The PDK used here is IHP SG13G2 with a modified .lib file: the timing, capacitance and power values were changed, while the .lef, .gds and wire RC files are unchanged. All results below are for the modified .lib, and differ from what the original PDK gives.

$ cat config.mk
export PLATFORM = ihp-sg13g2
export DESIGN_NAME = redmule_tile_sequencer
export DESIGN_NICKNAME = d
export VERILOG_FILES = /design/src/rtl/redmule_tile_sequencer.sv
export SDC_FILE = /design/constraint.sdc
export NUM_CORES = 1
export LEC_CHECK = 0
export ABC_AREA = 1
export BUFFER_PORTS_ARGS = -buffer_cell sg13g2_buf_2
export CAP_MARGIN = 20
export CORE_UTILIZATION = 34
export CTS_BUF_LIST = sg13g2_buf_2
export DETAILED_ROUTE_END_ITERATION = 16
export LIB_FILES = /design/modified/sg13g2_stdcell_typ_1p20V_25C.lib
export PLACE_DENSITY = 0.62
export SLEW_MARGIN = 20
export SYNTH_ARGS = -nofsm -noshare
export SYNTH_HDL_FRONTEND = slang
export SYNTH_SLANG_ARGS = --single-unit
$ cat constraint.sdc
create_clock -name clk_i -period 2.45 [get_ports clk_i]
set_clock_uncertainty 0.05 [all_clocks]
set_input_delay 0.49 -clock clk_i [delete_from_list [all_inputs] [get_ports clk_i]]
set_output_delay 0.49 -clock clk_i [all_outputs]
set_load 0.1 [all_outputs]
$ cat src/rtl/redmule_tile_sequencer.sv
// redmule_tile_sequencer
// Walks the (row, col, k) tile space of one GEMM job. The job runs k innermost,
// then col, then row. The block emits one tile descriptor per handshake and
// counts the output-tile stores.
// Ports:
//   clk_i, rst_i, clear_i      clock, sync active-high reset and soft clear
//   start_i + *_iter_i/_lftovr_i  job start and tiler-produced loop bounds
//   tile_valid_o/tile_ready_i  descriptor handshake
//   row/col/k_idx_o, rows/cols/depth_o, first_k/last_k/last_tile_o  descriptor
//   store_cnt_o, busy_o, done_o  progress/status
module redmule_tile_sequencer #(
  parameter int ARRAY_WIDTH  = 12,
  parameter int ARRAY_HEIGHT = 4,
  parameter int PIPE_REGS    = 3
) (
  input  logic        clk_i,
  input  logic        rst_i,
  input  logic        clear_i,
  input  logic        start_i,
  input  logic [15:0] x_rows_iter_i,
  input  logic [15:0] w_cols_iter_i,
  input  logic [15:0] x_cols_iter_i,
  input  logic [7:0]  x_rows_lftovr_i,
  input  logic [7:0]  w_cols_lftovr_i,
  input  logic [7:0]  x_cols_lftovr_i,
  output logic        tile_valid_o,
  input  logic        tile_ready_i,
  output logic [15:0] row_idx_o,
  output logic [15:0] col_idx_o,
  output logic [15:0] k_idx_o,
  output logic [7:0]  rows_o,
  output logic [7:0]  cols_o,
  output logic [7:0]  depth_o,
  output logic        first_k_o,
  output logic        last_k_o,
  output logic        last_tile_o,
  output logic [15:0] store_cnt_o,
  output logic        busy_o,
  output logic        done_o
);

  localparam logic [7:0] FULL_W = 8'(ARRAY_WIDTH);
  localparam logic [7:0] FULL_D = 8'(ARRAY_HEIGHT * (PIPE_REGS + 1));

  typedef enum logic [1:0] {IDLE, RUN, DONE} state_e;
  state_e state_q, state_d;

  logic [15:0] rows_iter_q, cols_iter_q, k_iter_q;
  logic [7:0]  rows_lft_q, cols_lft_q, k_lft_q;
  logic [15:0] row_q, col_q, k_q, store_q;
  logic        valid_q;

  logic hs, zero_cfg, row_last, col_last, k_last, tile_last;

  assign hs        = valid_q & tile_ready_i;
  assign zero_cfg  = (x_rows_iter_i == 16'd0) | (w_cols_iter_i == 16'd0) |
                     (x_cols_iter_i == 16'd0);
  assign row_last  = (row_q == rows_iter_q - 16'd1);
  assign col_last  = (col_q == cols_iter_q - 16'd1);
  assign k_last    = (k_q == k_iter_q - 16'd1);
  assign tile_last = row_last & col_last & k_last;

  always_ff @(posedge clk_i) begin
    if (rst_i | clear_i) state_q <= IDLE;
    else                 state_q <= state_d;
  end

  always_comb begin
    state_d = state_q;
    case (state_q)
      IDLE:    if (start_i) state_d = zero_cfg ? DONE : RUN;
      RUN:     if (hs && tile_last) state_d = DONE;
      DONE:    state_d = IDLE;
      default: state_d = IDLE;
    endcase
  end

  always_ff @(posedge clk_i) begin
    if (rst_i | clear_i) begin
      rows_iter_q <= '0; cols_iter_q <= '0; k_iter_q <= '0;
      rows_lft_q  <= '0; cols_lft_q  <= '0; k_lft_q  <= '0;
      row_q <= '0; col_q <= '0; k_q <= '0;
      store_q <= '0;
      valid_q <= 1'b0;
    end else begin
      case (state_q)
        IDLE: if (start_i) begin
          rows_iter_q <= x_rows_iter_i;
          cols_iter_q <= w_cols_iter_i;
          k_iter_q    <= x_cols_iter_i;
          rows_lft_q  <= x_rows_lftovr_i;
          cols_lft_q  <= w_cols_lftovr_i;
          k_lft_q     <= x_cols_lftovr_i;
          row_q <= '0; col_q <= '0; k_q <= '0;
          store_q <= '0;
          valid_q <= ~zero_cfg;
        end
        RUN: if (hs) begin
          if (k_last) store_q <= store_q + 16'd1;
          if (tile_last) begin
            // indices hold at their final values; valid drops with DONE
            valid_q <= 1'b0;
          end else if (k_last) begin
            k_q <= '0;
            if (col_last) begin
              col_q <= '0;
              row_q <= row_q + 16'd1;
            end else begin
              col_q <= col_q + 16'd1;
            end
          end else begin
            k_q <= k_q + 16'd1;
          end
        end
        default: ;
      endcase
    end
  end

  // sizes and flags are decoded from registered state only and forced to 0
  // when no descriptor is presented, so idle/reset outputs read 0
  assign tile_valid_o = valid_q;
  assign row_idx_o    = row_q;
  assign col_idx_o    = col_q;
  assign k_idx_o      = k_q;
  assign rows_o  = !valid_q ? 8'd0 : (row_last && rows_lft_q != 8'd0) ? rows_lft_q : FULL_W;
  assign cols_o  = !valid_q ? 8'd0 : (col_last && cols_lft_q != 8'd0) ? cols_lft_q : FULL_W;
  assign depth_o = !valid_q ? 8'd0 : (k_last && k_lft_q != 8'd0) ? k_lft_q : FULL_D;
  assign first_k_o   = valid_q & (k_q == 16'd0);
  assign last_k_o    = valid_q & k_last;
  assign last_tile_o = valid_q & tile_last;
  assign store_cnt_o = store_q;
  assign busy_o      = (state_q != IDLE);
  assign done_o      = (state_q == DONE);

endmodule

$ cat ihp-sg13g2_excerpts/config.mk
# Excerpt of ihp-sg13g2/config.mk
# A value set with ?= is a default, which the design's own settings replace.
export DONT_USE_CELLS += \
sg13g2_lgcp_1 \
sg13g2_sighold \
sg13g2_slgcp_1 \
sg13g2_dfrbp_2
export CORE_MARGIN ?= 17.5
export PLACE_DENSITY ?= 0.65
export MIN_ROUTING_LAYER    ?= Metal2
export MAX_ROUTING_LAYER    ?= Metal5
$ cat ihp-sg13g2_excerpts/tech.lef
# Excerpt of ihp-sg13g2/lef/sg13g2_tech.lef
LAYER Metal2
  TYPE ROUTING ;
  DIRECTION VERTICAL ;
  PITCH 0.48 ;
  WIDTH 0.20 ;
END Metal2
LAYER Metal3
  TYPE ROUTING ;
  DIRECTION HORIZONTAL ;
  PITCH 0.42 ;
  WIDTH 0.20 ;
END Metal3
LAYER Metal4
  TYPE ROUTING ;
  DIRECTION VERTICAL ;
  PITCH 0.48 ;
  WIDTH 0.20 ;
END Metal4
LAYER Metal5
  TYPE ROUTING ;
  DIRECTION HORIZONTAL ;
  PITCH 0.42 ;
  WIDTH 0.20 ;
END Metal5
# Excerpt of ihp-sg13g2/lef/sg13g2_stdcell.lef
SITE CoreSite
  CLASS CORE ;
  SIZE 0.48 BY 3.78 ;
END CoreSite
$ cat ihp-sg13g2_excerpts/setRC.tcl
# Excerpt of ihp-sg13g2/setRC.tcl
# Resistance in kohm and capacitance in pF, per um of wire. Final timing uses extracted values instead.
set_layer_rc -layer Metal2 -resistance 2.53519E-03 -capacitance 1.69121E-04
set_layer_rc -layer Metal3 -resistance 1.54329E-03 -capacitance 1.82832E-04
set_layer_rc -layer Metal4 -resistance 6.31424E-04 -capacitance 1.66454E-04
set_layer_rc -layer Metal5 -resistance 6.84051E-04 -capacitance 8.57431E-05
set_wire_rc -signal -resistance 2.07259E-03 -capacitance 1.73072E-04
set_wire_rc -clock -resistance 2.48603E-03 -capacitance 1.44812E-04
$ cat ihp-sg13g2_excerpts/modified/cells.lib
/* modified .lib: these are not the original PDK's values */
/* Excerpt of the modified library that the flow read. It holds, for a selection of cell families,
   the type with the most instances after synthesis of the first run. Some cells of the worst setup
   path after synthesis of the first run are included. Some of that path's arcs have their delay
   table, with only the index points near the path's slews and loads. Of an arc's conditions, only
   those that set its delay on the path are kept. Further tables are examples, with their first few
   index points only. Other cells, attributes and tables are omitted. */
/* /design/modified/sg13g2_stdcell_typ_1p20V_25C.lib (modified) */
library (sg13g2_stdcell_typ_1p20V_25C) {
  delay_model : table_lookup;
  capacitive_load_unit (1,pf);
  leakage_power_unit : "1pW";
  time_unit : "1ns";
  voltage_unit : "1V";
  input_threshold_pct_fall : 50;
  input_threshold_pct_rise : 50;
  nom_voltage : 1.2;
  output_threshold_pct_fall : 50;
  output_threshold_pct_rise : 50;
  slew_lower_threshold_pct_fall : 20;
  slew_lower_threshold_pct_rise : 20;
  slew_upper_threshold_pct_fall : 80;
  slew_upper_threshold_pct_rise : 80;
  power_lut_template (POWER_7x7ds1) {
    variable_1 : input_transition_time;
    variable_2 : total_output_net_capacitance;
  }
  lu_table_template (TIMING_DELAY_7x7ds1) {
    variable_1 : input_net_transition;
    variable_2 : total_output_net_capacitance;
  }
  power_lut_template (passive_POWER_7x1ds1) {
    variable_1 : input_transition_time;
  }
  cell (sg13g2_a21oi_1) {
    area : 9.072;
    cell_leakage_power : 121.346;
    pin (Y) {
      direction : "output";
      function : "!((A1*A2)+B1)";
      timing () {
        related_pin : "A1";
        timing_sense : negative_unate;
        timing_type : combinational;
        cell_rise (TIMING_DELAY_7x7ds1) {
          index_1 ("0.0186, 0.0966");
          index_2 ("0.001, 0.0234, 0.039");
          values ( \
            "0.0511321, 0.194786, 0.292922", \
            "0.0791861, 0.230167, 0.328765" \
          );
        }
      }
    }
    pin (A1) {
      direction : "input";
      capacitance : 0.00343587;
      rise_capacitance : 0.00340395;
      fall_capacitance : 0.00346779;
    }
    pin (A2) {
      direction : "input";
      capacitance : 0.00347642;
      rise_capacitance : 0.00352923;
      fall_capacitance : 0.0034236;
    }
    pin (B1) {
      direction : "input";
      capacitance : 0.00328125;
      rise_capacitance : 0.00336163;
      fall_capacitance : 0.00320088;
    }
  }
  cell (sg13g2_and3_1) {
    area : 12.7008;
    cell_leakage_power : 151.062;
    pin (X) {
      direction : "output";
      function : "(A*B*C)";
      timing () {
        related_pin : "A";
        timing_sense : positive_unate;
        timing_type : combinational;
        cell_rise (TIMING_DELAY_7x7ds1) {
          index_1 ("0.0186, 0.0966");
          index_2 ("0.001, 0.0234, 0.039");
          values ( \
            "0.0818094, 0.150612, 0.190619", \
            "0.110747, 0.180014, 0.220283" \
          );
        }
      }
    }
    pin (A) {
      direction : "input";
      capacitance : 0.00284001;
      rise_capacitance : 0.00283203;
      fall_capacitance : 0.00284797;
    }
    pin (B) {
      direction : "input";
      capacitance : 0.00281614;
      rise_capacitance : 0.00286331;
      fall_capacitance : 0.00276896;
    }
    pin (C) {
      direction : "input";
      capacitance : 0.00282518;
      rise_capacitance : 0.0028858;
      fall_capacitance : 0.00276455;
    }
  }
  cell (sg13g2_buf_1) {
    area : 7.2576;
    cell_leakage_power : 174.301;
    pin (X) {
      direction : "output";
      function : "A";
      timing () {
        related_pin : "A";
        timing_sense : positive_unate;
        timing_type : combinational;
        cell_rise (TIMING_DELAY_7x7ds1) {
          index_1 ("0.0186, 0.0966, 0.174");
          index_2 ("0.001, 0.0234, 0.039");
          values ( \
            "0.0467188, 0.108396, 0.149358", \
            "0.0779958, 0.140274, 0.181302", \
            "0.0975607, 0.160532, 0.201482" \
          );
        }
      }
    }
    pin (A) {
      direction : "input";
      capacitance : 0.00212759;
      rise_capacitance : 0.00215517;
      fall_capacitance : 0.00210001;
    }
  }
  cell (sg13g2_dfrbpq_1) {
    area : 48.9888;
    cell_leakage_power : 883.193;
    pin (Q) {
      direction : "output";
      function : "IQ";
      timing () {
        related_pin : "CLK";
        timing_sense : non_unate;
        timing_type : rising_edge;
        cell_rise (TIMING_DELAY_7x7ds1) {
          index_1 ("0.0186, 0.0966");
          index_2 ("0.0648, 0.108, 0.18");
          values ( \
            "0.2997, 0.406093, 0.58336", \
            "0.333435, 0.439898, 0.617278" \
          );
        }
      }
    }
    pin (CLK) {
      direction : "input";
      capacitance : 0.00357289;
      rise_capacitance : 0.00383046;
      fall_capacitance : 0.00327238;
      internal_power () {
        rise_power (passive_POWER_7x1ds1) {
          index_1 ("0.0186, 0.0966, 0.174");
          values ( \
            "0.0163493, 0.0157775, 0.0158166" \
          );
        }
      }
    }
    pin (D) {
      direction : "input";
      capacitance : 0.00183131;
      rise_capacitance : 0.00181829;
      fall_capacitance : 0.00184434;
    }
    pin (RESET_B) {
      direction : "input";
      capacitance : 0.00656179;
      rise_capacitance : 0.0065746;
      fall_capacitance : 0.00655111;
    }
    ff (IQ,IQN) {
      clear : "RESET_B'";
      clocked_on : "CLK";
      next_state : "D";
    }
  }
  cell (sg13g2_inv_1) {
    area : 5.4432;
    cell_leakage_power : 66.1534;
    pin (Y) {
      direction : "output";
      function : "!(A)";
      timing () {
        related_pin : "A";
        timing_sense : negative_unate;
        timing_type : combinational;
        cell_fall (TIMING_DELAY_7x7ds1) {
          index_1 ("0.6408, 1.263");
          index_2 ("0.001, 0.0234, 0.039, 0.0648");
          values ( \
            "0.0544938, 0.183541, 0.234619, 0.302065", \
            "0.0705672, 0.252406, 0.325471, 0.418227" \
          );
        }
      }
      internal_power () {
        related_pin : "A";
        rise_power (POWER_7x7ds1) {
          index_1 ("0.0186, 0.0966");
          index_2 ("0.001, 0.0234, 0.039");
          values ( \
            "0.0013969, 0.00179633, 0.00179084", \
            "0.00139649, 0.00157398, 0.00164451" \
          );
        }
      }
    }
    pin (A) {
      direction : "input";
      capacitance : 0.00395708;
      rise_capacitance : 0.0040285;
      fall_capacitance : 0.00388568;
    }
  }
  cell (sg13g2_nand2_1) {
    area : 7.2576;
    cell_leakage_power : 92.62;
    pin (Y) {
      direction : "output";
      function : "!(A*B)";
      internal_power () {
        related_pin : "B";
        rise_power (POWER_7x7ds1) {
          index_1 ("0.0186, 0.0966, 0.174");
          index_2 ("0.001, 0.0234");
          values ( \
            "0.00278132, 0.00299168", \
            "0.0025638, 0.00279759", \
            "0.00272968, 0.00270966" \
          );
        }
      }
    }
    pin (A) {
      direction : "input";
      capacitance : 0.00288593;
      rise_capacitance : 0.00292764;
      fall_capacitance : 0.00284422;
    }
    pin (B) {
      direction : "input";
      capacitance : 0.00297812;
      rise_capacitance : 0.00309603;
      fall_capacitance : 0.0028602;
    }
  }
  cell (sg13g2_nand3_1) {
    area : 9.072;
    pin (Y) {
      direction : "output";
      function : "!(A*B*C)";
      timing () {
        related_pin : "A";
        timing_sense : negative_unate;
        timing_type : combinational;
        cell_fall (TIMING_DELAY_7x7ds1) {
          index_1 ("0.0186, 0.0966, 0.174");
          index_2 ("0.001, 0.0234, 0.039");
          values ( \
            "0.0377795, 0.155009, 0.235043", \
            "0.0597017, 0.18669, 0.26718", \
            "0.0736446, 0.217003, 0.299086" \
          );
        }
      }
    }
    pin (A) {
      direction : "input";
      capacitance : 0.00287977;
      rise_capacitance : 0.00291574;
      fall_capacitance : 0.0028438;
    }
    pin (B) {
      direction : "input";
      capacitance : 0.00300949;
      rise_capacitance : 0.00311491;
      fall_capacitance : 0.00290407;
    }
    pin (C) {
      direction : "input";
      capacitance : 0.00297917;
      rise_capacitance : 0.00310025;
      fall_capacitance : 0.00285809;
    }
  }
  cell (sg13g2_nor2_1) {
    area : 7.2576;
    cell_leakage_power : 134.336;
    pin (Y) {
      direction : "output";
      function : "!(A+B)";
    }
    pin (A) {
      direction : "input";
      capacitance : 0.00425695;
      rise_capacitance : 0.00421705;
      fall_capacitance : 0.00429685;
    }
    pin (B) {
      direction : "input";
      capacitance : 0.00408668;
      rise_capacitance : 0.00418988;
      fall_capacitance : 0.00398348;
    }
  }
  cell (sg13g2_nor2b_1) {
    area : 9.072;
    pin (Y) {
      direction : "output";
      function : "!(A+!B_N)";
      timing () {
        related_pin : "A";
        timing_sense : negative_unate;
        timing_type : combinational;
        cell_rise (TIMING_DELAY_7x7ds1) {
          index_1 ("0.0186, 0.0966, 0.174");
          index_2 ("0.001, 0.0234, 0.039, 0.0648, 0.108");
          values ( \
            "0.0310834, 0.147917, 0.227265, 0.357815, 0.57644", \
            "0.0512636, 0.178957, 0.258406, 0.389451, 0.608465", \
            "0.0621423, 0.208386, 0.289088, 0.419764, 0.638682" \
          );
        }
      }
    }
    pin (A) {
      direction : "input";
      capacitance : 0.00409287;
      rise_capacitance : 0.00419633;
      fall_capacitance : 0.00398941;
    }
    pin (B_N) {
      direction : "input";
      capacitance : 0.0031723;
      rise_capacitance : 0.00321458;
      fall_capacitance : 0.00313004;
    }
  }
  cell (sg13g2_o21ai_1) {
    area : 9.072;
    cell_leakage_power : 274.809;
    pin (Y) {
      direction : "output";
      function : "!((A1+A2)*B1)";
      timing () {
        related_pin : "A1";
        timing_sense : negative_unate;
        timing_type : combinational;
        cell_rise (TIMING_DELAY_7x7ds1) {
          index_1 ("0.0186, 0.0966, 0.174");
          index_2 ("0.001, 0.0234, 0.039");
          values ( \
            "0.0775361, 0.259407, 0.383941", \
            "0.110604, 0.296997, 0.42186", \
            "0.132105, 0.329167, 0.454487" \
          );
        }
      }
    }
    pin (A1) {
      direction : "input";
      capacitance : 0.00333783;
      rise_capacitance : 0.00342954;
      fall_capacitance : 0.00324613;
    }
    pin (A2) {
      direction : "input";
      capacitance : 0.00330719;
      rise_capacitance : 0.00349226;
      fall_capacitance : 0.00312212;
    }
    pin (B1) {
      direction : "input";
      capacitance : 0.00317753;
      rise_capacitance : 0.00326662;
      fall_capacitance : 0.00308844;
    }
  }
  cell (sg13g2_tiehi) {
    area : 7.2576;
    cell_leakage_power : 73.7439;
    pin (L_HI) {
      direction : "output";
      function : "1";
    }
  }
  cell (sg13g2_xnor2_1) {
    area : 14.5152;
    cell_leakage_power : 239.563;
    pin (Y) {
      direction : "output";
      function : "!(A^B)";
      timing () {
        related_pin : "A";
        timing_sense : positive_unate;
        timing_type : combinational;
        when : "B";
        cell_rise (TIMING_DELAY_7x7ds1) {
          index_1 ("0.3294, 0.6408");
          index_2 ("0.001, 0.0234, 0.039");
          values ( \
            "0.141722, 0.207505, 0.247237", \
            "0.180242, 0.252451, 0.292003" \
          );
        }
      }
    }
    pin (A) {
      direction : "input";
      capacitance : 0.00539692;
      rise_capacitance : 0.00542878;
      fall_capacitance : 0.00536506;
    }
    pin (B) {
      direction : "input";
      capacitance : 0.00488478;
      rise_capacitance : 0.00490523;
      fall_capacitance : 0.00486433;
    }
  }
}
The following results are with the modified .lib, not the original.
# Yosys cells after proc, flatten, opt, wreduce, memory -nomap -nowiden
# Index checks and enable logic that the tools add are counted.
[op_classes]
n_shift = 0
n_lt_le_gt_ge = 0
n_mul = 0
add_sub_neg = 7
bitwise = 10
n_reduce_logical = 21
eq_ne = 12
mux = 32
div = 0
[op_table]
columns = ["cell", "count"]
rows = [
  ["16-bit 2-to-1 mux", 14],
  ["16-bit case mux with 2 select lines", 4],
  ["16-bit by 1-bit adder with 16-bit output, second input constant", 4],
  ["16-bit logical NOT", 4],
  ["16-bit equality test", 3],
  ["8-bit 2-to-1 mux", 6],
  ["16-bit by 1-bit subtractor with 16-bit output, second input constant", 3],
  ["8-bit nonzero test", 3],
  ["2-bit != test, second input constant", 7],
  ["4-bit AND reduction", 3],
  ["1-bit AND", 6],
  ["2-bit 2-to-1 mux", 3],
  ["6-bit AND reduction", 1],
  ["5-bit AND reduction", 1],
  ["1-bit logical AND", 4],
  ["2-bit case mux with 2 select lines", 1],
  ["2-bit AND reduction", 2],
  ["2-bit nonzero test", 2],
  ["1-bit 2-to-1 mux", 3],
  ["1-bit bitwise OR", 3],
  ["2-bit by 1-bit equality test with 1-bit output, second input constant", 1],
  ["2-bit equality test, second input constant", 1],
  ["2-bit logical NOT", 1],
  ["1-bit case mux with 2 select lines", 1],
  ["1-bit NOT", 1],
]
[word_totals]
ff_bits = 139
in_bits = 77
wordCells = 94
latch_bits = 0
rom_bits = 0
mem_bits_rw = 0
n_memories = 0

# Longest topological paths before layout
# Gate-level depths: netlist of the first run.
[depth]
depth_word = 7
mapped_depth = 26

# Worst setup path after synthesis of the first run
# OpenSTA, ideal clock, no wires.
[synth_timing]
kind = "reg2out"
start = "register k_q[1] (netlist: k_idx_o[1])"
end = "output depth_o[0]"
path_slack_ns = -0.724
arrival_ns = 2.634
stages_incl_launch_ff = 18
path_buffers = 0
path_cell_list = "dfrbpq_1 > xnor2_1 > nand2_1 > nand2_1 > nand3_1 > nor2_1 > nand2_1 > nor2_1 > nand2_1 > nor2_1 > nand3_1 > nor2b_1 > nand3_1 > nor2b_1 > nand2_2 > nor2_1 > inv_1 > nor2b_1"
[synth_via]
elab_chain_cells = 4
[synth_rtl]
columns = ["element", "line_no", "rtl"]
rows = [
  ["start: declaration", "50", "logic [15:0] row_q, col_q, k_q, store_q;"],
  ["start signal: assignment", "112", "k_q <= k_q + 16'd1;"],
  ["16-bit equality test", "60", "assign k_last = (k_q == k_iter_q - 16'd1);"],
  ["1-bit logical AND", "128", "assign depth_o = !valid_q ? 8'd0 : (k_last && k_lft_q != 8'd0) ? k_lft_q : FULL_D;"],
  ["8-bit 2-to-1 mux (2 in series)", "128", ""],
  ["end: declaration", "33", "output logic [7:0] depth_o,"],
]
# No other way between the ends.

# Worst setup path in the final report of the first run
[layout_timing]
start = "register cols_iter_q[0]"
end = "output cols_o[5]"
[layout_via]
elab_chain_cells = 5
[layout_rtl]
columns = ["element", "line_no", "rtl"]
rows = [
  ["start: declaration", "48", "logic [15:0] rows_iter_q, cols_iter_q, k_iter_q;"],
  ["start signal: assignment", "89", "cols_iter_q <= w_cols_iter_i;"],
  ["16-bit by 1-bit subtractor with 16-bit output", "59", "assign col_last = (col_q == cols_iter_q - 16'd1);"],
  ["16-bit equality test", "59", ""],
  ["1-bit logical AND", "127", "assign cols_o = !valid_q ? 8'd0 : (col_last && cols_lft_q != 8'd0) ? cols_lft_q : FULL_W;"],
  ["8-bit 2-to-1 mux (2 in series)", "127", ""],
  ["end: declaration", "32", "output logic [7:0] cols_o,"],
]
# No other way between the ends.

# Cells and area after synthesis of the first run, for the excerpt's cell types
[synth_cell_usage]
columns = ["cell", "count", "area_um2"]
rows = [
  ["nand2_1", 295, 2141.0],
  ["inv_1", 215, 1170.3],
  ["dfrbpq_1", 139, 6809.4],
  ["nand3_1", 103, 934.4],
  ["o21ai_1", 83, 753.0],
  ["a21oi_1", 73, 662.3],
  ["nor2_1", 66, 479.0],
  ["xnor2_1", 44, 638.7],
  ["nor2b_1", 37, 335.7],
  ["buf_1", 36, 261.3],
  ["and3_1", 1, 12.7],
  ["tiehi", 1, 7.3],
  ["other types (18)", 184, 2268.0],
  ["all cells", 1277, 16472.9],
]

# Worst setup path after synthesis of the first run, arc by arc
# OpenSTA, ideal clock, no wires.
[synth_launch]
kind = "reg2out"
launch_clk_at_ns = 0.0000
[synth_path_arcs]
columns = ["cell", "pins", "edges", "in_slew_ns", "fanout", "load_cap_pF", "cell_delay_ns", "t_out_ns"]
rows = [
  ["dfrbpq_1", "CLK->Q", "rise->rise", 0.0000, 4, 0.1126, 0.4092, 0.4092],
  ["xnor2_1", "A->Y", "rise->rise", 0.4099, 2, 0.0070, 0.1696, 0.5789],
  ["nand2_1", "A->Y", "rise->fall", 0.1191, 1, 0.0029, 0.0572, 0.6361],
  ["nand2_1", "B->Y", "fall->rise", 0.0407, 1, 0.0029, 0.0341, 0.6702],
  ["nand3_1", "A->Y", "rise->fall", 0.0256, 1, 0.0040, 0.0555, 0.7257],
  ["nor2_1", "B->Y", "fall->rise", 0.0522, 1, 0.0029, 0.0503, 0.7760],
  ["nand2_1", "A->Y", "rise->fall", 0.0436, 1, 0.0040, 0.0436, 0.8196],
  ["nor2_1", "B->Y", "fall->rise", 0.0367, 1, 0.0029, 0.0461, 0.8658],
  ["nand2_1", "A->Y", "rise->fall", 0.0409, 1, 0.0040, 0.0429, 0.9086],
  ["nor2_1", "B->Y", "fall->rise", 0.0369, 1, 0.0029, 0.0461, 0.9548],
  ["nand3_1", "A->Y", "rise->fall", 0.0408, 1, 0.0040, 0.0600, 1.0148],
  ["nor2b_1", "A->Y", "fall->rise", 0.0535, 1, 0.0029, 0.0505, 1.0653],
  ["nand3_1", "A->Y", "rise->fall", 0.0439, 1, 0.0040, 0.0610, 1.1263],
  ["nor2b_1", "A->Y", "fall->rise", 0.0535, 1, 0.0060, 0.0670, 1.1933],
  ["nand2_2", "B->Y", "rise->fall", 0.0646, 4, 0.0139, 0.0670, 1.2603],
  ["nor2_1", "B->Y", "fall->rise", 0.0511, 2, 0.1040, 0.5692, 1.8294],
  ["inv_1", "A->Y", "rise->fall", 0.7520, 7, 0.0279, 0.2118, 2.0412],
  ["nor2b_1", "A->Y", "fall->rise", 0.1592, 1, 0.1000, 0.5924, 2.6336],
]
[synth_path_end]
arrival_ns = 2.6336
t_required_ns = 1.9100
path_slack_ns = -0.7236

The following results are with the modified .lib, not the original.
==> results of run 1 <==
cells in the mapped netlist (2+ instances only):
library cell	n	area [sq um]
inv_1	215	1170
nor3_1	10	90.7
xnor2_1	44	639
buf_2	4	36.3
nand4_1	31	337
buf_1	36	261
nand3_1	103	934
xor2_1	2	29.0
nor2b_1	37	336
o21ai_1	83	753
dfrbpq_1	139	6810
buf_8	6	142
nor2b_2	29	368
a21oi_1	73	662
nor4_1	20	218
nor2_1	66	479
inv_8	2	36.3
nand2b_1	14	127
nor2_2	5	54.4
buf_16	4	181
inv_2	2	14.5
nand3b_1	5	63.5
nand2_2	43	468
buf_4	4	58.1
nand2_1	295	2140
where the power goes:
| group | internal (mW) | switching, mW | total (mW) |
|---|---|---|---|
| Combinational | 0.449 | 0.620 | 1.07 |
| Sequential | 4.67 | 0.0546 | 4.73 |
| Clock | 0.393 | 0.690 | 1.08 |
| Total | 5.52 | 1.36 | 6.88 |
kinds of logic after synthesis:
group                     count (synthesis)
xor gates and xnor gates                 46
DFF                                     139
buffers and inverters                   273
and+or+nand+nor                         661
AOI/OAI and AO/OA                       157
other                                     1
critical path: stages, from the launching register on:
cell and delay [ps]:
dfrbpq_2 180, nor3_2 90, nand3_1 110, nor2_2 70
nand4_1 140, nor2_2 90, nand3_1 110, inv_1 50
nand3_1 140, nand2_1 60, xnor2_1 80, nand3_1 100
nor2_2 130, nand3_1 140, buf_8 120, nor2b_2 60
buf_8 110
flip-flops by register name, summed over array words and instances (netlist names):
register      cells
col_idx_o        16
cols_iter_q      16
k_idx_o          16
k_iter_q         16
row_idx_o        16
rows_iter_q      16
store_cnt_o      16
cols_lft_q        8
k_lft_q           8
rows_lft_q        8
state_q           2
tile_valid_o      1
final timing paths:
| check | from | depth (start not counted) | endpoint | slack (ps) |
|---|---|---|---|---|
| setup / recovery | cols_iter_q[0] | 16 | cols_o[5] | -300 |
| hold / removal | x_rows_lftovr_i[5] | 3 | rows_lft_q[5] | 180 |
| setup reg to reg | cols_iter_q[0] | 22 | col_idx_o[14] | 170 |
| hold reg to reg | rows_iter_q[4] | 2 | rows_iter_q[4] | 230 |
cell type report:
type                       count  area, sq um  area share (%)
sequential                   139         6830            33.3
tie                          139         1010            4.92
inverter                     219         1230            6.00
clock buffer                  49          445            2.17
clock inverter                11         59.9           0.292
timing repair buffer         294         3040            14.8
multi-input combinational    864         7910            38.5
per-layer routing:
metal | track usage [%] | wire, um
Metal3 | 12.0 | 16100
Metal5 | 0 | 12
Metal2 | 18.9 | 20600
Metal4 | 0 | 597
through the flow:
stage	hold slack [ps]	setup WS, ps	cells
3_5_place_dp	217	-3.75	1616
2_1_floorplan	202	-213	1415
6_report	184	-296	1715
3_3_place_gp	212	71.2	1616
5_1_grt	104	-543	1715
4_1_cts	149	-344	1702
what timing repair did:
item	CTS	global route
setup endpoints to repair	26	80
endpoints found under the hold margin	0	0
resized for setup	41	26
setup buffers	26	13
pin swaps	31	29
==> results by group, run 1 <==
Drt
  – DR iter-0 viols: 408
  – Number of remaining DRC errors: 0
  – ANT nets after route: 0
  – Vias/cell: 5.09
  – Wire length per cell: 21.8 um
  – Final wirelength: 37300 um
  – Vias: about 8700
  – Pre-antenna DRT Iters: 5

Global route
  – Vias in the first global route: 8780
  – Global-route wire length before repair: 58100 um
  – Gr usage total: 7.55%
  – Initial antenna violation count: 1
  – GRT overflow: 0
  – Pin count of the biggest net entering global routing: 17

Timing
  – Fin crit share: 112%
  – Max-slew violations: 0
  – Max-fanout violation count: 1
  – Final hold vios: 0
  – Setup violators final: 26
  – Least-Margin Pin Slew: slightly below 400 ps
  – Final WS setup: -296 ps
  – Minimum clock period: 2750 ps
  – Sum Neg Setup Slack: -4970 ps
  – Slew headroom: 84.3%
  – RSZ-0062 raised after global routing: yes
  – Fmax: 364 MHz

Clock network
  – Worst-case clock buffer depth: 3
  – Worst-Skew Late Latency: ~400 ps
  – CTS Buf Count: 49
  – CTS clock-pin slew for the worst setup and hold paths: roughly 70 ps
  – Sink Count: 139
  – CTS tree: done
  – Root Driver: buf_2
  – H-tree Lvls: 5
  – # hold bufs at CTS: 0

Die
  – I/O pin cnt: 171
  – Total Die Area: 65100 sq um
  – Site Rows: 57
  – # Taps: 0
  – Die Width: 255 um
  – DIE HEIGHT: 255 um
  – Core region area: 47400 sq um
  – Initial Util: 34.8%

Finish
  – Design area: 20500 sq um
  – Nets: between 1500 and 2000
  – Most frequent cells in the layout: 284 x nand2_1, 222 x inv_1, 211 x buf_2
  – Antenna diodes: 0
  – Final design utilization: between 40% and 50%
  – Area Growth Syn to Fin: 24.6%
  – Fillers: 3082
  – Most common cell after layout, fill and taps aside: nand2_1
  – Fraction of layout cells with a size suffix above 1: 22.7%

Place
  – Port bufs: 170
  – Hpwl dp: 30000 um
  – Area after DPL: 19400 sq um
  – Final RePlAce weighted congestion: 0.540

Worst setup path
  – Critical Path Fanout Max: 6
  – Arr. time, crit path: 2210 ps
  – Startpoint Class: flop
  – Crit Path Category: reg -> out
  – Crit path required time: 1910 ps
  – Critical Path Sink Type: output port

Logic synthesis
  – Netlist Area Pre-Place: 16500 sq um
  – Synth Warn #: 1
  – Post-synthesis xor/xnor area fraction: 4.05%
  – Mux cell area share after synthesis: 0%
  – Avg Inst Size Synth: 12.9 sq um
  – Seq cells post-synth: 139
  – Register area share after synthesis: 41.3%
  – Main synth FF type: dfrbpq_1
  – Largest family of logic cells by synthesized area: simple AND/OR/NAND/NOR gates
  – Mapped Cells: approximately 1300
  – Complex-gate fraction of the synthesized area: 8.67%
  – Simple-Gate Fraction of Synth Area: 34.4%
  – Yosys cell types: 30

Pwr
  – PD cells: 336 nW/um^2
  – Power, Total: 6.88 mW
  – VDD IR max: ~8.7 mV
  – Leakage: between 2000 and 2500 nW

Run
  – Reported max-cap violation count: 0

Outcome
  – Outcome: complete, but fails checks
  – Failing checks: max-fanout violations, negative setup slack

Min path
  – Hold crit path type: in -> reg
No activity file was read; power rests on OpenSTA's default activity.
==> run 2: changes to the inputs <==
- ABC_AREA: 1 -> default
The following results are with the modified .lib, not the original.
==> run 2 against run 1 <==
The run still ends with max-fanout violations, negative setup slack unresolved. Via count increased by 1.4%. Non-clock buffer count up 32. Synthesized cell count down 11%. Utilization shrank 0.11 points. Sequential share of layout area up 0.32 points. Largest cell class unchanged. Highest routed layer unchanged.
==> results by group, run 2 <==
Global route
  – Gr usage total: 8.03%
  – Initial antenna violation count: 1
  – GRT overflow: 0
  – Global-route wire length before repair: 60800 um
  – Pin count of the biggest net entering global routing: 17
  – Vias in the first global route: 8963

Worst setup path
  – Crit path required time: 1910 ps
  – Crit-path most repeated cell: mux2_1
  – Crit-path cells: buf_8 > buf_1 > o21ai_1 > mux2_1 > mux2_1 > nor2_1 > nand4_1 > nand3b_1 > buf_4 > a21o_1 > nor2_2 > and2_2 > buf_16
  – Crit Path Category: reg -> out
  – CP peak stage delay: 190 ps
  – Arr. time, crit path: 2060 ps
  – Critical Path Sink Type: output port
  – Critical R2R Launch: k_iter_q[0]
  – Setup crit end: cols_o[4]
  – Register-to-register setup slack: about 130 ps
  – Reg2reg path depth: 14
  – Startpoint Class: flop
  – Slowest cell on the critical path: dfrbpq_2
  – Critical Path Fanout Max: 6
  – Crit path launch: cols_iter_q[0]
  – R2R Path End: store_cnt_o[8]

Timing
  – Minimum clock period: around 2600 ps
  – Final WS setup: -150 ps
  – Fin crit share: 106%
  – Max-slew violations: 0
  – RSZ-0062 raised after global routing: yes
  – Fmax: a little under 400 MHz
  – Least-Margin Pin Slew: around 360 ps
  – Slew headroom: 85.8%
  – Setup violators final: 26
  – Final hold vios: 0
  – Max-fanout violation count: 1
  – Worst hold slack: 191 ps

Logic synthesis
  – Register area share after synthesis: 41.7%
  – Synth top area cells: dfrbpq_1 42%, nand2_1 8.3%, a21oi_1 5.8%, buf_1 4.0%, o21ai_1 3.7%
  – Most common cell in the netlist: nand2_1
  – Top cell type's share of synthesized area: 41.7%
  – Main synth FF type: dfrbpq_1
  – Netlist Area Pre-Place: 16300 sq um
  – Synth Warn #: 1
  – Yosys cell types: 34
  – Avg Inst Size Synth: 14.4 sq um
  – Synth cell count leaders: 187 x nand2_1, 139 x dfrbpq_1, 104 x a21oi_1, 89 x buf_1, 75 x nor2_1
  – Synth area leader: dfrbpq_1
  – Seq cells post-synth: between 100 and 150
  – Mapped Cells: 1137

Clock network
  – H-tree Lvls: 5
  – CTS tree: done
  – CTS clock-pin slew for the worst setup and hold paths: 70 ps
  – CTS Buf Count: between 40 and 50
  – Sink Count: 139
  – Root Driver: buf_2
  – Worst-Skew Late Latency: 410 ps
  – Worst-case clock buffer depth: 3

Die
  – I/O pin cnt: 171
  – Site Rows: between 50 and 60
  – # Taps: 0
  – Initial Util: 34.6%
  – Total Die Area: around 65000 sq um
  – DIE HEIGHT: 254 um
  – Core region area: between 40000 and 50000 sq um
  – Die Width: 254 um

Outcome
  – Outcome: complete, but fails checks
  – Failing checks: max-fanout violations, negative setup slack

Drt
  – Wire length per cell: 25.9 um
  – Vias/cell: roughly 5.7
  – DR iter-0 viols: 527
  – ANT nets after route: 0
  – Pre-antenna DRT Iters: 5
  – Number of remaining DRC errors: 0
  – Final wirelength: approximately 40000 um
  – Vias: 8858

Pwr
  – Power, Total: between 6 and 7 mW
  – Leakage: 2280 nW
  – PD cells: 307 nW/um^2
  – VDD IR max: 7.48 mV

Finish
  – Nets: 1610
  – Most frequent cells in the layout: 212 x buf_2, 187 x nand2_1, 139 x tiehi
  – Fillers: approximately 3000
  – Antenna diodes: 0
  – Area Growth Syn to Fin: 24.7%
  – Fraction of layout cells with a size suffix above 1: between 20% and 30%
  – Most common cell after layout, fill and taps aside: buf_2
  – Design area: 20400 sq um

Min path
  – Hold crit path type: in -> reg
  – HP Start: x_cols_lftovr_i[1]

Run
  – Reported max-cap violation count: 0

Place
  – Port bufs: 170
  – Area after DPL: 18900 sq um
  – Final RePlAce weighted congestion: 0.537
  – Hpwl dp: between 30000 and 40000 um
-- run 2: worst max-delay path: cells and delay by family (launching register included) --
kind | cells | cell delay (ps)
AO/OA/AOI/OAI | 2 | 250
buffers and inverters | 4 | 330
flip-flops | 1 | 190
multiplexers | 2 | 340
AND/OR/NAND/NOR | 5 | 560
-- run 2: final cells by class --
type	instances	area [sq um]	share of cell area [%]
multi-input cells	848	8460	41.5
repair buffers	326	3390	16.6
clock buffers	50	454	2.23
inverters	30	163	0.801
flip-flops and latches	139	6840	33.6
clock inverters	11	59.9	0.294
tie cells	139	1010	4.95
-- run 2: power by group --
| group | internal, mW | switching [mW] | total [mW] |
|---|---|---|---|
| clock | 0.401 | 0.696 | 1.10 |
| sequential | 4.58 | 0.0292 | 4.61 |
| combinational | 0.226 | 0.328 | 0.554 |
-- run 2: routing by layer --
metal	part of all wire [%]	track usage [%]	wire length, um
Metal2	51	19.2	20400
Metal5	0.035	0	14
Metal3	46	13.4	18500
Metal4	2.7	0.0736	1070
-- run 2: logic make-up after synthesis --
| family | after synthesis | share of synthesized area [%] |
|---|---|---|
| compound gates | 218 | 13.3 |
| buf+inv | 149 | 7.22 |
| other cells | 1 | 0.0444 |
| mux | 17 | 1.89 |
| simple gates | 569 | 32.0 |
| xor+xnor | 44 | 3.91 |
| flops | 139 | 41.7 |
-- run 2: how the worst min path moves through the flow --
stage	endpoint	slack [ps]	cells after the start
finish	k_lft_q[1]	190	3
global route	rows_lft_q[1]	130	3
CTS	rows_lft_q[1]	160	3
detailed placement	cols_iter_q[15]	230	2
global placement	k_lft_q[4]	220	2
floorplan	k_lft_q[4]	210	2
-- run 2: stage by stage --
| step | TNS (ps) | cells | utilization, % | worst slack, ps |
|---|---|---|---|---|
| floorplan | -979 | 1275 | - | -140 |
| global placement | -555 | 1419 | 40.2 | -93.1 |
| detailed placement | -656 | 1419 | 40.2 | -120 |
| CTS | -2930 | 1524 | 42.7 | -157 |
| global route | -7930 | 1543 | 43.2 | -356 |
| finish | -2800 | 1543 | 43.2 | -150 |
-- run 2: timing repair --
action                                  CTS  global route
hold buffers                              0             0
setup buffers                            45            19
endpoints found under the setup margin   27            45
pin swaps                                43            33
hold endpoints to repair                  0             0
resized for setup                        44            10
==> run 3: changes to the inputs <==
- HOLD_SLACK_MARGIN: default -> 0.02
- clock period: 2.45 -> 3.34 ns (I/O delays scaled with it)
The following results are with the modified .lib, not the original.
==> run 3 against run 2 <==
The flow finishes with violations (max-fanout violations). Utilization shrank 2.9 points. Power shrank 28%. Critical path depth decreased by 2. Sequential share of layout area rose by 2.3 points. Via count down 3.5%. Register-to-register slack improved by 580 ps. Clock power shrank 29%. Combinational power shrank 34%. Critical endpoint unchanged. Largest cell class unchanged. Largest power group unchanged.
==> results by group, run 3 (synthesized netlist as in run 2, its figures left out) <==
Place
  – Area after DPL: 18400 sq um
  – Final RePlAce weighted congestion: 0.551
  – Port bufs: 170
  – Pre-CTS WS: 583 ps
  – Hpwl dp: 30700 um

Clock network
  – CTS clock-pin slew for the worst setup and hold paths: 70 ps
  – H-tree Lvls: 5
  – Sink Count: 139
  – Worst-case clock buffer depth: 3
  – CTS Buf Count: between 40 and 50
  – Root Driver: buf_2
  – Worst-Skew Late Latency: ~410 ps
  – CTS tree: done

Timing
  – Final hold vios: 0
  – Fmax: 327 MHz
  – Minimum clock period: ~3100 ps
  – Sum Neg Setup Slack: 0 ps
  – Max-fanout violation count: 1
  – Slew headroom: 73.7%
  – Max-slew violations: 0
  – Setup violators final: 0
  – Final WS setup: 284 ps
  – Least-Margin Pin Slew: 659 ps
  – RSZ-0062 raised after global routing: no
  – Fin crit share: 91.5%

Worst setup path
  – Critical Path Sink Type: output port
  – Arr. time, crit path: 2340 ps
  – Reg2reg path depth: 10
  – Critical Path Fanout Max: 7
  – Crit Path Category: reg -> out
  – R2R Path End: col_idx_o[5]
  – Critical R2R Launch: cols_iter_q[0]
  – Crit path required time: 2620 ps
  – Register-to-register setup slack: 710 ps
  – Startpoint Class: flop

Drt
  – ANT nets after route: 0
  – Vias/cell: 5.82
  – Metal2 WL: 19300 um
  – Metal4 wire len: 1090 um
  – Pre-antenna DRT Iters: 4
  – DR iter-0 viols: 483
  – Final wirelength: a little under 40000 um
  – DR WL Metal3: 18200 um
  – Wire length per cell: 26.3 um
  – Vias: 8549
  – Number of remaining DRC errors: 0

Pwr
  – Power, Total: 4.53 mW
  – VDD IR max: 3.52 mV
  – Leakage: about 2400 nW
  – PD cells: 238 nW/um^2

Finish
  – Most frequent cells in the layout: 220 x buf_2, 187 x nand2_1, 139 x dfrbpq_1, 139 x tiehi, 104 x a21oi_1
  – Area Growth Syn to Fin: 16.3%
  – Most common cell after layout, fill and taps aside: buf_2
  – Fraction of layout cells with a size suffix above 1: 16.4%
  – Design area: 19000 sq um
  – Nets: roughly 1500
  – Final design utilization: approximately 40%
  – Antenna diodes: 0

Outcome
  – Outcome: complete, but fails checks
  – Failing checks: max-fanout violations

Die
  – Site Rows: 57
  – # Taps: 0
  – Die Width: 254 um
  – I/O pin cnt: 171
  – Core region area: 47200 sq um
  – Initial Util: 34.6%
  – DIE HEIGHT: 254 um
  – Total Die Area: 64600 sq um

Global route
  – GRT overflow: 0
  – Gr usage total: 7.79%
  – Pin count of the biggest net entering global routing: 17
  – Global-route wire length before repair: 58500 um
  – Initial antenna violation count: 1
  – Vias in the first global route: 8607

Min path
  – HP Start: k_lft_q[4]
  – Worst Hold End: k_lft_q[4]
  – Hold Crit Depth: 2
  – Hold crit path type: reg -> reg

Run
  – Reported max-cap violation count: 0
==> run 3: cell count changes in the layout (fill, tap and decap cells not counted), sizes merged <==
cell	before	now
buf	376	301
==> run 3: final cells by class <==
| class | instances | area, sq um |
|---|---|---|
| clock buffer | 49 | 445 |
| clock inverter | 11 | 59.9 |
| fill | 3043 | 28200 |
| inverter | 30 | 163 |
| multi-input combinational | 848 | 8360 |
| sequential | 139 | 6810 |
| tie | 139 | 1010 |
| timing repair buffer | 252 | 2150 |
==> run 3: how the worst max path moves through the flow <==
stage                   startpoint           to  slack, ps
floorplan               k_idx_o[3]  last_tile_o        270
global placement    rows_iter_q[0]    rows_o[6]        650
detailed placement     k_iter_q[0]   depth_o[6]        580
CTS                    k_iter_q[0]   depth_o[6]        110
global route        cols_iter_q[0]    cols_o[4]         30
finish              cols_iter_q[0]    cols_o[4]        280
==> run 3: through the flow <==
step / std cells / hold slack (ps)
2_1_floorplan: 1275 / 209
3_3_place_gp: 1405 / 220
3_5_place_dp: 1405 / 225
4_1_cts: 1465 / 241
5_1_grt: 1468 / 259
6_report: 1468 / 242
==> run 3: metal layers <==
layer	track usage (%)	vias up	share of wire, %
Metal2	18.3	3853	50
Metal5	0	-	0.057
Metal1	-	4508	-
Metal4	0	4	2.8
Metal3	13.3	184	47
==> run 3: power by group <==
group / total [mW] / internal, mW / switching [mW]
Combinational: 0.366 / 0.139 / 0.228
Clock: 0.782 / 0.288 / 0.492
Sequential: 3.38 / 3.36 / 0.0223
==> run 3: worst max-delay path, cell delays in order (launching register included) <==
cell	delay (ps)
dfrbpq_1	220
or4_1	270
or4_1	230
mux2_1	210
nand2_1	50
nand4_1	100
nand3b_1	100
buf_4	90
a21o_1	140
nor2_1	180
and2_1	130
buf_2	200
==> run 3: repair_timing <==
item	CTS	global route
endpoints found under the hold margin	0	0
setup buffers	0	3
gates resized for setup	0	1
hold buffers	0	0
endpoints found under the setup margin	0	21
